This design was run with a modified .lib file in place of the original IHP SG13G2 PDK's. Gate delays, capacitances and power were changed (see the excerpt below), so these are not the results of the original IHP SG13G2. The PDK's .lef, .gds and wire RC files are unchanged.

## src/rtl/pc_redirect_unit_pkg.sv

```systemverilog
`default_nettype none
// ============================================================================
// Module      : pc_redirect_unit_pkg
// Description : Shared definitions for the PC redirect unit. It holds the
//               control-state encoding {RUN, STALL, FLUSH}, the default reset
//               PC and the instruction size used for sequential fetch.
// Revision    : 1.0 - initial release
// ============================================================================
package pc_redirect_unit_pkg;

    // Control-state encoding, explicit 2-bit width
    localparam logic [1:0] c_st_run   = 2'd0;
    localparam logic [1:0] c_st_stall = 2'd1;
    localparam logic [1:0] c_st_flush = 2'd2;

    localparam logic [31:0] c_reset_pc_default = 32'h0000_0000;
    localparam logic [31:0] c_instr_size       = 32'd4;

    // Width of the flush down-counter; it covers FLUSH_CYCLES values 1..7
    localparam int c_flush_cnt_w = 3;

    // Force a branch target onto a word boundary
    function automatic logic [31:0] align_word(input logic [31:0] addr);
        return {addr[31:2], 2'b00};
    endfunction

endpackage : pc_redirect_unit_pkg
`default_nettype wire

```

## src/rtl/pc_flush_timer.sv

```systemverilog
`default_nettype none
// ============================================================================
// Module      : pc_flush_timer
// Description : Loadable down-counter that times the pipeline flush window
//               after an accepted redirect.
//   clk        in  : clock, rising edge
//   rst        in  : synchronous active-high reset
//   i_load     in  : redirect accepted this edge, so reload to FLUSH_CYCLES
//   o_active   out : registered, high for the FLUSH_CYCLES cycles after a load
//   o_first    out : registered, high in the first cycle of a window
//   o_expiring out : counter is 1, so the window closes at the next edge
// Revision    : 1.0 - initial release
// ============================================================================
module pc_flush_timer
    import pc_redirect_unit_pkg::*;
#(
    parameter int FLUSH_CYCLES = 2
) (
    input  logic clk,
    input  logic rst,
    input  logic i_load,
    output logic o_active,
    output logic o_first,
    output logic o_expiring
);

    localparam logic [c_flush_cnt_w-1:0] c_load_val = c_flush_cnt_w'(FLUSH_CYCLES);

    logic [c_flush_cnt_w-1:0] r_cnt;
    logic [c_flush_cnt_w-1:0] w_cnt_next;
    logic                     r_active;
    logic                     r_first;

    // A reload always wins, so a back-to-back redirect restarts the window
    always_comb begin
        w_cnt_next = r_cnt;
        if (i_load) begin
            w_cnt_next = c_load_val;
        end else if (r_cnt != '0) begin
            w_cnt_next = r_cnt - 1'b1;
        end
    end

    always_ff @(posedge clk) begin
        if (rst) begin
            r_cnt    <= '0;
            r_active <= 1'b0;
            r_first  <= 1'b0;
        end else begin
            r_cnt    <= w_cnt_next;
            // Flag flops track the next count so the flush outputs come
            // straight from registers.
            r_active <= (w_cnt_next != '0);
            r_first  <= i_load;
        end
    end

    assign o_active   = r_active;
    assign o_first    = r_first;
    assign o_expiring = (r_cnt == c_flush_cnt_w'(1));

endmodule : pc_flush_timer
`default_nettype wire

```

## src/rtl/pc_redirect_unit.sv

```systemverilog
`default_nettype none
// ============================================================================
// Module      : pc_redirect_unit
// Description : Owns the fetch PC. It applies branch redirects from EX,
//               honours hazard stalls and drives the IF/ID and ID/EX flushes
//               that cover wrong-path slots.
//   Clk, Rst           : clock and synchronous active-high reset
//   PCSrc, PCNew       : redirect request and redirect target
//   Stall              : hold the PC for the hazard unit
//   InstrAddr, PCPlus4 : fetch address (registered) and fetch address + 4
//   PCWrite            : the PC loads or advances this cycle
//   FlushIFID/IDEX     : registered pipeline-register clears
//   Misaligned         : sticky flag for a target with nonzero low bits
//   RedirectCount      : count of accepted redirects, wraps modulo 2^CNT_W
// Configuration macro : BRANCH_DELAY_SLOT_EN. When it is defined, the first
//               cycle of each window does not flush IF/ID, because the slot
//               after the branch is architectural.
// Revision    : 1.0 - initial release
// ============================================================================
module pc_redirect_unit
    import pc_redirect_unit_pkg::*;
#(
    parameter logic [31:0] RESET_PC     = c_reset_pc_default,
    parameter int          FLUSH_CYCLES = 2,
    parameter int          CNT_W        = 16
) (
    input  logic             Clk,
    input  logic             Rst,
    input  logic             PCSrc,
    input  logic [31:0]      PCNew,
    input  logic             Stall,
    output logic [31:0]      InstrAddr,
    output logic [31:0]      PCPlus4,
    output logic             PCWrite,
    output logic             FlushIFID,
    output logic             FlushIDEX,
    output logic             Misaligned,
    output logic [CNT_W-1:0] RedirectCount
);

`ifdef BRANCH_DELAY_SLOT_EN
    localparam logic c_delay_slot = 1'b1;
`else
    localparam logic c_delay_slot = 1'b0;
`endif

    logic [31:0]      r_pc;
    logic [1:0]       r_state;
    logic [1:0]       w_state_next;
    logic             r_misaligned;
    logic [CNT_W-1:0] r_redirect_count;
    logic             w_flush_active;
    logic             w_flush_first;
    logic             w_flush_expiring;

    pc_flush_timer #(
        .FLUSH_CYCLES (FLUSH_CYCLES)
    ) u_flush_timer (
        .clk        (Clk),
        .rst        (Rst),
        .i_load     (PCSrc),
        .o_active   (w_flush_active),
        .o_first    (w_flush_first),
        .o_expiring (w_flush_expiring)
    );

    // A redirect overrides a stall, because the stalled instruction is on
    // the wrong path anyway.
    always_comb begin
        w_state_next = r_state;
        if (PCSrc) begin
            w_state_next = c_st_flush;
        end else if (r_state == c_st_flush) begin
            if (w_flush_expiring) begin
                w_state_next = Stall ? c_st_stall : c_st_run;
            end
        end else begin
            w_state_next = Stall ? c_st_stall : c_st_run;
        end
    end

    always_ff @(posedge Clk) begin
        if (Rst) begin
            r_pc             <= RESET_PC;
            r_state          <= c_st_run;
            r_misaligned     <= 1'b0;
            r_redirect_count <= '0;
        end else begin
            r_state <= w_state_next;
            if (PCSrc) begin
                r_pc             <= align_word(PCNew);
                r_redirect_count <= r_redirect_count + CNT_W'(1);
                if (PCNew[1:0] != 2'b00) begin
                    r_misaligned <= 1'b1;
                end
            end else if (!Stall) begin
                r_pc <= r_pc + c_instr_size;
            end
        end
    end

    assign InstrAddr     = r_pc;
    assign PCPlus4       = r_pc + c_instr_size;
    assign PCWrite       = PCSrc | ~Stall;
    assign FlushIDEX     = w_flush_active;
    assign FlushIFID     = w_flush_active & ~(w_flush_first & c_delay_slot);
    assign Misaligned    = r_misaligned;
    assign RedirectCount = r_redirect_count;

endmodule : pc_redirect_unit
`default_nettype wire

```

## config.mk

```make
export PLATFORM = ihp-sg13g2
export DESIGN_NAME = pc_redirect_unit
export DESIGN_NICKNAME = d
export VERILOG_FILES = /design/src/rtl/pc_redirect_unit_pkg.sv /design/src/rtl/pc_flush_timer.sv /design/src/rtl/pc_redirect_unit.sv
export SDC_FILE = /design/constraint.sdc
export NUM_CORES = 1
export LEC_CHECK = 0
export ABC_AREA = 0
export BUFFER_PORTS_ARGS = -buffer_cell sg13g2_buf_2
export CAP_MARGIN = 20
export CORE_MARGIN = 17
export CORE_UTILIZATION = 30
export DETAILED_ROUTE_END_ITERATION = 12
export GPL_TIMING_DRIVEN = 0
export LIB_FILES = /design/modified/sg13g2_stdcell_typ_1p20V_25C.lib
export SYNTH_ARGS = -nofsm -noshare
export SYNTH_HDL_FRONTEND = slang
export SYNTH_HIERARCHICAL = 1
export SYNTH_SLANG_ARGS = --single-unit
```

## constraint.sdc

```tcl
create_clock -name Clk -period 4.3 [get_ports Clk]
set_input_delay 0.86 -clock Clk [delete_from_list [all_inputs] [get_ports Clk]]
set_output_delay 0.86 -clock Clk [all_outputs]
set_load 0.01 [all_outputs]
```

## ihp-sg13g2_excerpts/config.mk

```make
# From ihp-sg13g2/config.mk (excerpt)
# A value set with ?= is a default, which the design's own settings replace.
export DONT_USE_CELLS += \
sg13g2_lgcp_1 \
sg13g2_sighold \
sg13g2_slgcp_1 \
sg13g2_dfrbp_2
export MIN_ROUTING_LAYER    ?= Metal2
export MAX_ROUTING_LAYER    ?= Metal5
```

## ihp-sg13g2_excerpts/tech.lef

```lef
# From ihp-sg13g2/lef/sg13g2_tech.lef (excerpt)
LAYER Metal1
  TYPE ROUTING ;
  DIRECTION HORIZONTAL ;
  PITCH 0.42 ;
  WIDTH 0.16 ;
END Metal1
LAYER Metal2
  TYPE ROUTING ;
  DIRECTION VERTICAL ;
  PITCH 0.48 ;
  WIDTH 0.20 ;
END Metal2
LAYER Metal3
  TYPE ROUTING ;
  DIRECTION HORIZONTAL ;
  PITCH 0.42 ;
  WIDTH 0.20 ;
END Metal3
LAYER Metal4
  TYPE ROUTING ;
  DIRECTION VERTICAL ;
  PITCH 0.48 ;
  WIDTH 0.20 ;
END Metal4
LAYER Metal5
  TYPE ROUTING ;
  DIRECTION HORIZONTAL ;
  PITCH 0.42 ;
  WIDTH 0.20 ;
END Metal5
# From ihp-sg13g2/lef/sg13g2_stdcell.lef (excerpt)
SITE CoreSite
  CLASS CORE ;
  SIZE 0.48 BY 3.78 ;
END CoreSite
```

## ihp-sg13g2_excerpts/setRC.tcl

```tcl
# From ihp-sg13g2/setRC.tcl (excerpt)
# Resistance in kohm and capacitance in pF, per um of wire. Final timing uses extracted values instead.
set_layer_rc -layer Metal2 -resistance 2.53519E-03 -capacitance 1.69121E-04
set_layer_rc -layer Metal3 -resistance 1.54329E-03 -capacitance 1.82832E-04
set_layer_rc -layer Metal4 -resistance 6.31424E-04 -capacitance 1.66454E-04
set_layer_rc -layer Metal5 -resistance 6.84051E-04 -capacitance 8.57431E-05
set_wire_rc -signal -resistance 2.07259E-03 -capacitance 1.73072E-04
set_wire_rc -clock -resistance 2.48603E-03 -capacitance 1.44812E-04
```

## ihp-sg13g2_excerpts/modified/cells.lib

```liberty
/* modified .lib (not the original values) */
/* An excerpt, not the whole library; the values are the modified ones that the flow read. It holds,
   for a selection of cell families, the type with the most instances after synthesis. Some cells of
   the worst setup path after layout are included. Some of that path's arcs have their delay table,
   with only the index points near the path's slews and loads. Further tables are examples, with
   their first few index points only. Other cells, attributes and tables are omitted. */
/* /design/modified/sg13g2_stdcell_typ_1p20V_25C.lib (modified) */
library (sg13g2_stdcell_typ_1p20V_25C) {
  delay_model : table_lookup;
  capacitive_load_unit (1,pf);
  leakage_power_unit : "1pW";
  time_unit : "1ns";
  voltage_unit : "1V";
  nom_voltage : 1.2;
  power_lut_template (POWER_7x7ds1) {
    variable_1 : input_transition_time;
    variable_2 : total_output_net_capacitance;
  }
  lu_table_template (TIMING_DELAY_7x7ds1) {
    variable_1 : input_net_transition;
    variable_2 : total_output_net_capacitance;
  }
  power_lut_template (passive_POWER_7x1ds1) {
    variable_1 : input_transition_time;
  }
  cell (sg13g2_a21oi_1) {
    area : 9.072;
    cell_leakage_power : 125.925;
    pin (Y) {
      direction : "output";
      function : "!((A1*A2)+B1)";
      timing () {
        related_pin : "A1";
        timing_sense : negative_unate;
        timing_type : combinational;
        cell_rise (TIMING_DELAY_7x7ds1) {
          index_1 ("0.0186, 0.0966, 0.174");
          index_2 ("0.001, 0.0234, 0.039");
          values ( \
            "0.0422192, 0.160833, 0.241862", \
            "0.065383, 0.190046, 0.271457", \
            "0.0780629, 0.214607, 0.297054" \
          );
        }
      }
    }
    pin (A1) {
      direction : "input";
      capacitance : 0.00346601;
      rise_capacitance : 0.00343381;
      fall_capacitance : 0.00349821;
    }
    pin (A2) {
      direction : "input";
      capacitance : 0.00350691;
      rise_capacitance : 0.00356019;
      fall_capacitance : 0.00345363;
    }
    pin (B1) {
      direction : "input";
      capacitance : 0.00331003;
      rise_capacitance : 0.00339112;
      fall_capacitance : 0.00322896;
    }
  }
  cell (sg13g2_and2_1) {
    area : 9.072;
    cell_leakage_power : 213.296;
    pin (X) {
      direction : "output";
      function : "(A*B)";
      timing () {
        related_pin : "A";
        timing_sense : positive_unate;
        timing_type : combinational;
        cell_rise (TIMING_DELAY_7x7ds1) {
          index_1 ("0.0186, 0.0966, 0.174");
          index_2 ("0.001, 0.0234");
          values ( \
            "0.0583418, 0.118872", \
            "0.0866687, 0.148056", \
            "0.105258, 0.167372" \
          );
        }
      }
    }
    pin (A) {
      direction : "input";
      capacitance : 0.00287309;
      rise_capacitance : 0.00287514;
      fall_capacitance : 0.00287104;
    }
    pin (B) {
      direction : "input";
      capacitance : 0.00286582;
      rise_capacitance : 0.00292613;
      fall_capacitance : 0.0028055;
    }
  }
  cell (sg13g2_buf_1) {
    area : 7.2576;
    cell_leakage_power : 155.547;
    pin (X) {
      direction : "output";
      function : "A";
      timing () {
        related_pin : "A";
        timing_sense : positive_unate;
        timing_type : combinational;
        cell_rise (TIMING_DELAY_7x7ds1) {
          index_1 ("0.0186, 0.0966, 0.174, 0.3294");
          index_2 ("0.001, 0.0234, 0.039, 0.0648");
          values ( \
            "0.0695813, 0.161441, 0.222447, 0.323147", \
            "0.116164, 0.208919, 0.270025, 0.370566", \
            "0.145303, 0.239091, 0.30008, 0.400791", \
            "0.186071, 0.283786, 0.34466, 0.444916" \
          );
        }
        cell_fall (TIMING_DELAY_7x7ds1) {
          index_1 ("0.0186, 0.0966, 0.174, 0.3294");
          index_2 ("0.001, 0.0234, 0.039, 0.0648");
          values ( \
            "0.0737776, 0.151047, 0.199884, 0.280235", \
            "0.119674, 0.19899, 0.247919, 0.328335", \
            "0.147589, 0.22885, 0.277931, 0.358561", \
            "0.185815, 0.272425, 0.321373, 0.402093" \
          );
        }
      }
    }
    pin (A) {
      direction : "input";
      capacitance : 0.00192388;
      rise_capacitance : 0.00194882;
      fall_capacitance : 0.00189894;
    }
  }
  cell (sg13g2_buf_2) {
    area : 9.072;
    pin (X) {
      direction : "output";
      function : "A";
      timing () {
        related_pin : "A";
        timing_sense : positive_unate;
        timing_type : combinational;
        cell_fall (TIMING_DELAY_7x7ds1) {
          index_1 ("0.0186, 0.0966, 0.174, 0.3294");
          index_2 ("0.001, 0.0468");
          values ( \
            "0.0854668, 0.171595", \
            "0.13626, 0.224209", \
            "0.169655, 0.26027", \
            "0.216768, 0.314044" \
          );
        }
      }
    }
    pin (A) {
      direction : "input";
      capacitance : 0.00222637;
      rise_capacitance : 0.00226355;
      fall_capacitance : 0.00218919;
    }
  }
  cell (sg13g2_dfrbpq_1) {
    area : 48.9888;
    cell_leakage_power : 449.254;
    pin (Q) {
      direction : "output";
      function : "IQ";
      timing () {
        related_pin : "CLK";
        timing_sense : non_unate;
        timing_type : rising_edge;
        cell_rise (TIMING_DELAY_7x7ds1) {
          index_1 ("0.0186, 0.0966");
          index_2 ("0.001, 0.0234");
          values ( \
            "0.242284, 0.343412", \
            "0.300519, 0.402538" \
          );
        }
      }
    }
    pin (CLK) {
      direction : "input";
      capacitance : 0.00240962;
      rise_capacitance : 0.00258333;
      fall_capacitance : 0.00220696;
      internal_power () {
        rise_power (passive_POWER_7x1ds1) {
          index_1 ("0.0186, 0.0966");
          values ( \
            "0.0114887, 0.0110869" \
          );
        }
      }
    }
    pin (D) {
      direction : "input";
      capacitance : 0.00123507;
      rise_capacitance : 0.00122629;
      fall_capacitance : 0.00124386;
    }
    pin (RESET_B) {
      direction : "input";
      capacitance : 0.00442539;
      rise_capacitance : 0.00443403;
      fall_capacitance : 0.00441819;
    }
    ff (IQ,IQN) {
      clear : "RESET_B'";
      clocked_on : "CLK";
      next_state : "D";
    }
  }
  cell (sg13g2_inv_1) {
    area : 5.4432;
    cell_leakage_power : 118.446;
    pin (Y) {
      direction : "output";
      function : "!(A)";
      timing () {
        related_pin : "A";
        timing_sense : negative_unate;
        timing_type : combinational;
        cell_rise (TIMING_DELAY_7x7ds1) {
          index_1 ("0.174, 0.3294");
          index_2 ("0.001, 0.0234");
          values ( \
            "0.0623187, 0.202898", \
            "0.077427, 0.26849" \
          );
        }
      }
    }
    pin (A) {
      direction : "input";
      capacitance : 0.00235131;
      rise_capacitance : 0.00239374;
      fall_capacitance : 0.00230888;
    }
  }
  cell (sg13g2_nand2_1) {
    area : 7.2576;
    cell_leakage_power : 123.493;
    pin (Y) {
      direction : "output";
      function : "!(A*B)";
      timing () {
        related_pin : "A";
        timing_sense : negative_unate;
        timing_type : combinational;
        cell_fall (TIMING_DELAY_7x7ds1) {
          index_1 ("0.0966, 0.174, 0.3294, 0.6408");
          index_2 ("0.001, 0.0234, 0.039");
          values ( \
            "0.0587536, 0.183815, 0.255496", \
            "0.0730077, 0.22333, 0.299911", \
            "0.0925007, 0.285442, 0.375282", \
            "0.120144, 0.377095, 0.491724" \
          );
        }
      }
      internal_power () {
        related_pin : "B";
        rise_power (POWER_7x7ds1) {
          index_1 ("0.0186, 0.0966, 0.174");
          index_2 ("0.001, 0.0234");
          values ( \
            "0.00220587, 0.00237271", \
            "0.00203336, 0.00221878", \
            "0.00216492, 0.00214904" \
          );
        }
      }
    }
    pin (A) {
      direction : "input";
      capacitance : 0.00251076;
      rise_capacitance : 0.00254705;
      fall_capacitance : 0.00247447;
    }
    pin (B) {
      direction : "input";
      capacitance : 0.00259096;
      rise_capacitance : 0.00269355;
      fall_capacitance : 0.00248837;
    }
  }
  cell (sg13g2_nor2_1) {
    area : 7.2576;
    cell_leakage_power : 113.605;
    pin (Y) {
      direction : "output";
      function : "!(A+B)";
      timing () {
        related_pin : "A";
        timing_sense : negative_unate;
        timing_type : combinational;
        cell_rise (TIMING_DELAY_7x7ds1) {
          index_1 ("0.0186, 0.0966, 0.174");
          index_2 ("0.001, 0.0234");
          values ( \
            "0.0448843, 0.185021", \
            "0.0702033, 0.218323", \
            "0.0839608, 0.24738" \
          );
        }
      }
    }
    pin (A) {
      direction : "input";
      capacitance : 0.00294946;
      rise_capacitance : 0.00292181;
      fall_capacitance : 0.0029771;
    }
    pin (B) {
      direction : "input";
      capacitance : 0.00283149;
      rise_capacitance : 0.00290299;
      fall_capacitance : 0.00275998;
    }
  }
  cell (sg13g2_o21ai_1) {
    area : 9.072;
    cell_leakage_power : 144.37;
    pin (Y) {
      direction : "output";
      function : "!((A1+A2)*B1)";
      timing () {
        related_pin : "A1";
        timing_sense : negative_unate;
        timing_type : combinational;
        cell_rise (TIMING_DELAY_7x7ds1) {
          index_1 ("0.0186, 0.0966, 0.174");
          index_2 ("0.001, 0.0234, 0.039");
          values ( \
            "0.0621626, 0.207973, 0.307815", \
            "0.0886739, 0.23811, 0.338215", \
            "0.105912, 0.263901, 0.364373" \
          );
        }
      }
    }
    pin (A1) {
      direction : "input";
      capacitance : 0.00370871;
      rise_capacitance : 0.0038106;
      fall_capacitance : 0.00360681;
    }
    pin (A2) {
      direction : "input";
      capacitance : 0.00367466;
      rise_capacitance : 0.00388029;
      fall_capacitance : 0.00346903;
    }
    pin (B1) {
      direction : "input";
      capacitance : 0.00353059;
      rise_capacitance : 0.00362958;
      fall_capacitance : 0.0034316;
    }
  }
  cell (sg13g2_or3_1) {
    area : 12.7008;
    cell_leakage_power : 170.692;
    pin (X) {
      direction : "output";
      function : "(A+B+C)";
      timing () {
        related_pin : "A";
        timing_sense : positive_unate;
        timing_type : combinational;
        cell_rise (TIMING_DELAY_7x7ds1) {
          index_1 ("0.0186, 0.0966, 0.174");
          index_2 ("0.001, 0.0234, 0.039");
          values ( \
            "0.0994169, 0.203583, 0.270897", \
            "0.162381, 0.267155, 0.334406", \
            "0.205188, 0.311644, 0.378837" \
          );
        }
      }
    }
    pin (A) {
      direction : "input";
      capacitance : 0.00285365;
      rise_capacitance : 0.00286529;
      fall_capacitance : 0.00284203;
    }
    pin (B) {
      direction : "input";
      capacitance : 0.00278039;
      rise_capacitance : 0.00282082;
      fall_capacitance : 0.00273997;
    }
    pin (C) {
      direction : "input";
      capacitance : 0.00264339;
      rise_capacitance : 0.00274933;
      fall_capacitance : 0.00253746;
    }
  }
  cell (sg13g2_tiehi) {
    area : 7.2576;
    cell_leakage_power : 89.4218;
    pin (L_HI) {
      direction : "output";
      function : "1";
    }
  }
  cell (sg13g2_xor2_1) {
    area : 14.5152;
    cell_leakage_power : 177.424;
    pin (X) {
      direction : "output";
      function : "(A^B)";
      timing () {
        related_pin : "A";
        timing_sense : non_unate;
        timing_type : combinational;
        cell_rise (TIMING_DELAY_7x7ds1) {
          index_1 ("0.0186, 0.0966, 0.174");
          index_2 ("0.001, 0.0234, 0.039");
          values ( \
            "0.073995, 0.24024, 0.354102", \
            "0.110048, 0.281946, 0.396178", \
            "0.132111, 0.317054, 0.432242" \
          );
        }
      }
      internal_power () {
        related_pin : "B";
        rise_power (POWER_7x7ds1) {
          index_1 ("0.0186, 0.0966");
          index_2 ("0.001, 0.0234, 0.039");
          values ( \
            "0.0066794, 0.00628583, 0.00608235", \
            "0.00602436, 0.00597218, 0.00584071" \
          );
        }
      }
    }
    pin (A) {
      direction : "input";
      capacitance : 0.00476857;
      rise_capacitance : 0.00482533;
      fall_capacitance : 0.00471181;
    }
    pin (B) {
      direction : "input";
      capacitance : 0.00426256;
      rise_capacitance : 0.00432992;
      fall_capacitance : 0.00419519;
    }
  }
}
```

# results with the modified .lib
# The excerpt's cells in the synthesized netlist
# synth_cell_usage
cell_type,n,area_um2
dfrbpq_1,52,2547.4
nand2_1,40,290.3
xor2_1,35,508.0
nor2_1,35,254.0
a21oi_1,31,281.2
o21ai_1,19,172.4
buf_1,19,137.9
and2_1,12,108.9
inv_1,12,65.3
buf_2,2,18.1
tiehi,2,14.5
or3_1,1,12.7
types not in the excerpt (18),120,1446.1
all cells,380,5856.9

# Cell delays on the worst setup path of the routed design
# With extracted wires. A load is pins plus wire; the timer also models wire resistance, so a delay can differ from the table's value at that load.
# layout_path_start
path_kind,input to output
port_arrival_ns,0.8600
# layout_arcs
cell_type,pins,edge_in_out,wire_delay_in_ns,input_transition_ns,load_pF,arc_delay_ns,t_out_ns
buf_2,A->X,fall->fall,0.0000,0.0000,0.0187,0.1064,0.9664
buf_1,A->X,fall->fall,0.0002,0.0558,0.0236,0.1742,1.1407
buf_1,A->X,fall->fall,0.0002,0.1113,0.0430,0.2656,1.4066
inv_1,A->Y,fall->rise,0.0005,0.1931,0.0197,0.1865,1.5936
buf_1,A->X,rise->rise,0.0002,0.1588,0.0257,0.2419,1.8357
buf_1,A->X,rise->rise,0.0002,0.1562,0.0486,0.3302,2.1661
buf_1,A->X,rise->rise,0.0002,0.2839,0.0176,0.2456,2.4120
buf_1,A->X,rise->rise,0.0001,0.1168,0.0449,0.3004,2.7125
nand2_1,A->Y,rise->fall,0.0007,0.2627,0.0068,0.1291,2.8424
buf_2,A->X,fall->fall,0.0001,0.0967,0.0164,0.1656,3.0081
# layout_capture
arrival_ns,3.0084
required_time_ns,3.4400
setup_slack_ns,0.4316

# results with the modified .lib
==> flow_metrics.tcl <==
set metrics [dict create \
    status "complete, no violations" \
    wirelength_metal2_um 8061 \
    slew_headroom_pct 75.98 \
    cp_slowest_cell "buf_1" \
    ctsRootBufferMaster "buf_4" \
    h-tree-depth 3 \
    slew_viol_final 0 \
    grt_max_degree 9 \
    drc_errors 0 \
    hold_buffers 0 \
    coreArea_um2 18810 \
    routed_wl_um 15530 \
    die_w_um 172.9 \
    max_cap_violations 0 \
    top_layer "Metal4" \
    ios 120 \
    powerDensity_nw_per_um2 137.6 \
    avgSynthCellArea_um2 15.36 \
    hpwl_um 12650 \
    wl_per_cell_um 27.10 \
    grt_pass1_vias 3231 \
    cpMostUsedCell "buf_1" \
    hold_viol_final 0 \
    fmax_ghz 0.2585 \
    irDropWorstVdd_mv 1.971 \
    cts_buffers 9 \
    worst-path-buf-inv 9 \
    vias 3103 \
    vias_per_cell 5.415 \
    cts_setup_buffers 0 \
    yosys_warnings 4 \
    die_h_um 172.9 \
    routed-wl-metal3_um 7293 \
    p_leak_nw 1096 \
    grt_remaining_overflow 0 \
    drv_fanout 0 \
    place_ws_ns 0.4327 \
    num-fill-cells 1243 \
    portBuffers 114 \
    syn_inst 377 \
    initial_utilization_pct 30.79 \
    drtIter0Drc 102 \
    clk_latency_ns 0.34 \
    hold_path.class "flip-flop to flip-flop" \
    rows 36 \
    num_antenna_cells 0 \
    cp-start-kind "input pin" \
    fin_setup_tns_ns 0 \
    layout-drive-gt1-share_pct 23.39 \
    worstMarginPinSlew_ns 0.6023 \
    ctsResizeCount 0 \
    drtPass1Iterations 4 \
    area_delta_synth_final_pct 29.10 \
    setup_viol_count_final 0 \
    worstPathRequired_ns 3.44 \
    worst_slack_ns 0.4316 \
    cp_max_fo 8 \
    path_clk_slew_ns 0.07 \
    tritoncts "done" \
    syn_area_um2 5792 \
    critPathMaxStageDelay_ns 0.33 \
    cpLargestDelayFamily "buffers and inverters" \
    worstPathArrival_ns 3.01 \
    dieArea_um2 29910 \
    wl_metal4_um 176 \
    fin_nets 606 \
    gp_congestion 0.5797 \
    cts.sinks 51 \
    grt_pass1_wl_um 23460 \
    antenna_found_initial 0 \
    cts_buffer_depth 2 \
    path_cells "buf_2, buf_1, buf_1, inv_1, buf_1, buf_1, buf_1, buf_1, nand2_1, buf_2" \
    skew_ns 0.006574 \
    worst_setup_path_end_kind "output port" \
    path_class "input pin to output port" \
    rsz0062_at_grt "no" \
    fin_crit_ns 3.868 \
    post-route-period-util_pct 89.96 \
    nWellTaps 0 \
    grtUsageTotal_pct 6.952 \
    ant_nets 0 \
]
==> final cells by class <==
cell class,instances,area (um2),area share (%)
clock inverters,5,27.22,0.3640
inverters,12,65.32,0.8736
plain buffers,27,270.3,3.616
tie cells,55,399.2,5.339
repair buffers,130,1150,15.38
multi-input cells,284,2936,39.26
flip-flops and latches,51,2498,33.41
clock buffers,9,130.6,1.747
==> per-layer routing <==
layer | global-route usage [%] | up-vias
Metal1 | - | 1648
Metal2 | 17.02 | 1418
Metal5 | 0 | -
Metal4 | 0 | 0
Metal3 | 11.43 | 37
==> sequential cells by signal, summed over array words and instances (netlist names) <==
signal / flops
RedirectCount: 16
u_flush_timer/r_cnt: 3
Misaligned: 1
u_flush_timer/o_active: 1
InstrAddr: 30
==> metrics by stage <==
stage	hold slack, ns	util [%]	total power [mW]	std cells	instance area, um2
6_report	0.4522	39.75	1.029	573	7477
5_1_grt	0.5023	39.75	1.070	573	7477
4_1_cts	0.4628	39.75	1.039	573	7477
3_5_place_dp	0.4289	38.91	0.8352	559	7319
3_3_place_gp	0.4080	38.29	0.8283	543	7203
2_1_floorplan	0.3915	-	0.7651	429	6169
==> cell usage in the layout (no fill, tap or decap), drive strengths merged <==
cell,instances
and3,2
nor3,8
inv,17
xor2,35
buf,166
xnor2,33
tielo,4
nand3b,1
o21ai,19
nand4,20
nand3,26
nor4,9
dfrbpq,51
and2,11
or2,1
nor2,34
a21o,3
a21oi,31
a221oi,1
and4,2
tiehi,51
or3,1
nand2,40
nand2b,4
nor2b,3
==> report_power, final <==
part           internal (mW)  switching, mW
sequential             0.685         0.0177
clock                  0.102          0.104
combinational         0.0588         0.0610
total                  0.845          0.183
==> path summary, 6_finish.rpt <==
check / startpoint / end / slack (ns) / cells after the start
max: PCSrc / PCWrite / 0.43 / 10
min reg2reg: u_flush_timer/r_cnt[2]$_SDFF_PP0_ / u_flush_timer/r_cnt[2]$_SDFF_PP0_ / 0.45 / 2
min: u_flush_timer/r_cnt[2]$_SDFF_PP0_ / u_flush_timer/r_cnt[2]$_SDFF_PP0_ / 0.45 / 2
max reg2reg: InstrAddr[15]$_SDFFE_PP0P_ / InstrAddr[20]$_SDFFE_PP0P_ / 2.15 / 7
==> worst reg2reg max path, stage by stage, from the launching register on <==
cell      delay [ns]
dfrbpq_1        0.40
nand4_1         0.35
nor2_1          0.37
buf_8           0.23
buf_1           0.23
nand3_1         0.15
xor2_1          0.16
a21oi_1         0.08
(Power assumes the default switching activity.)
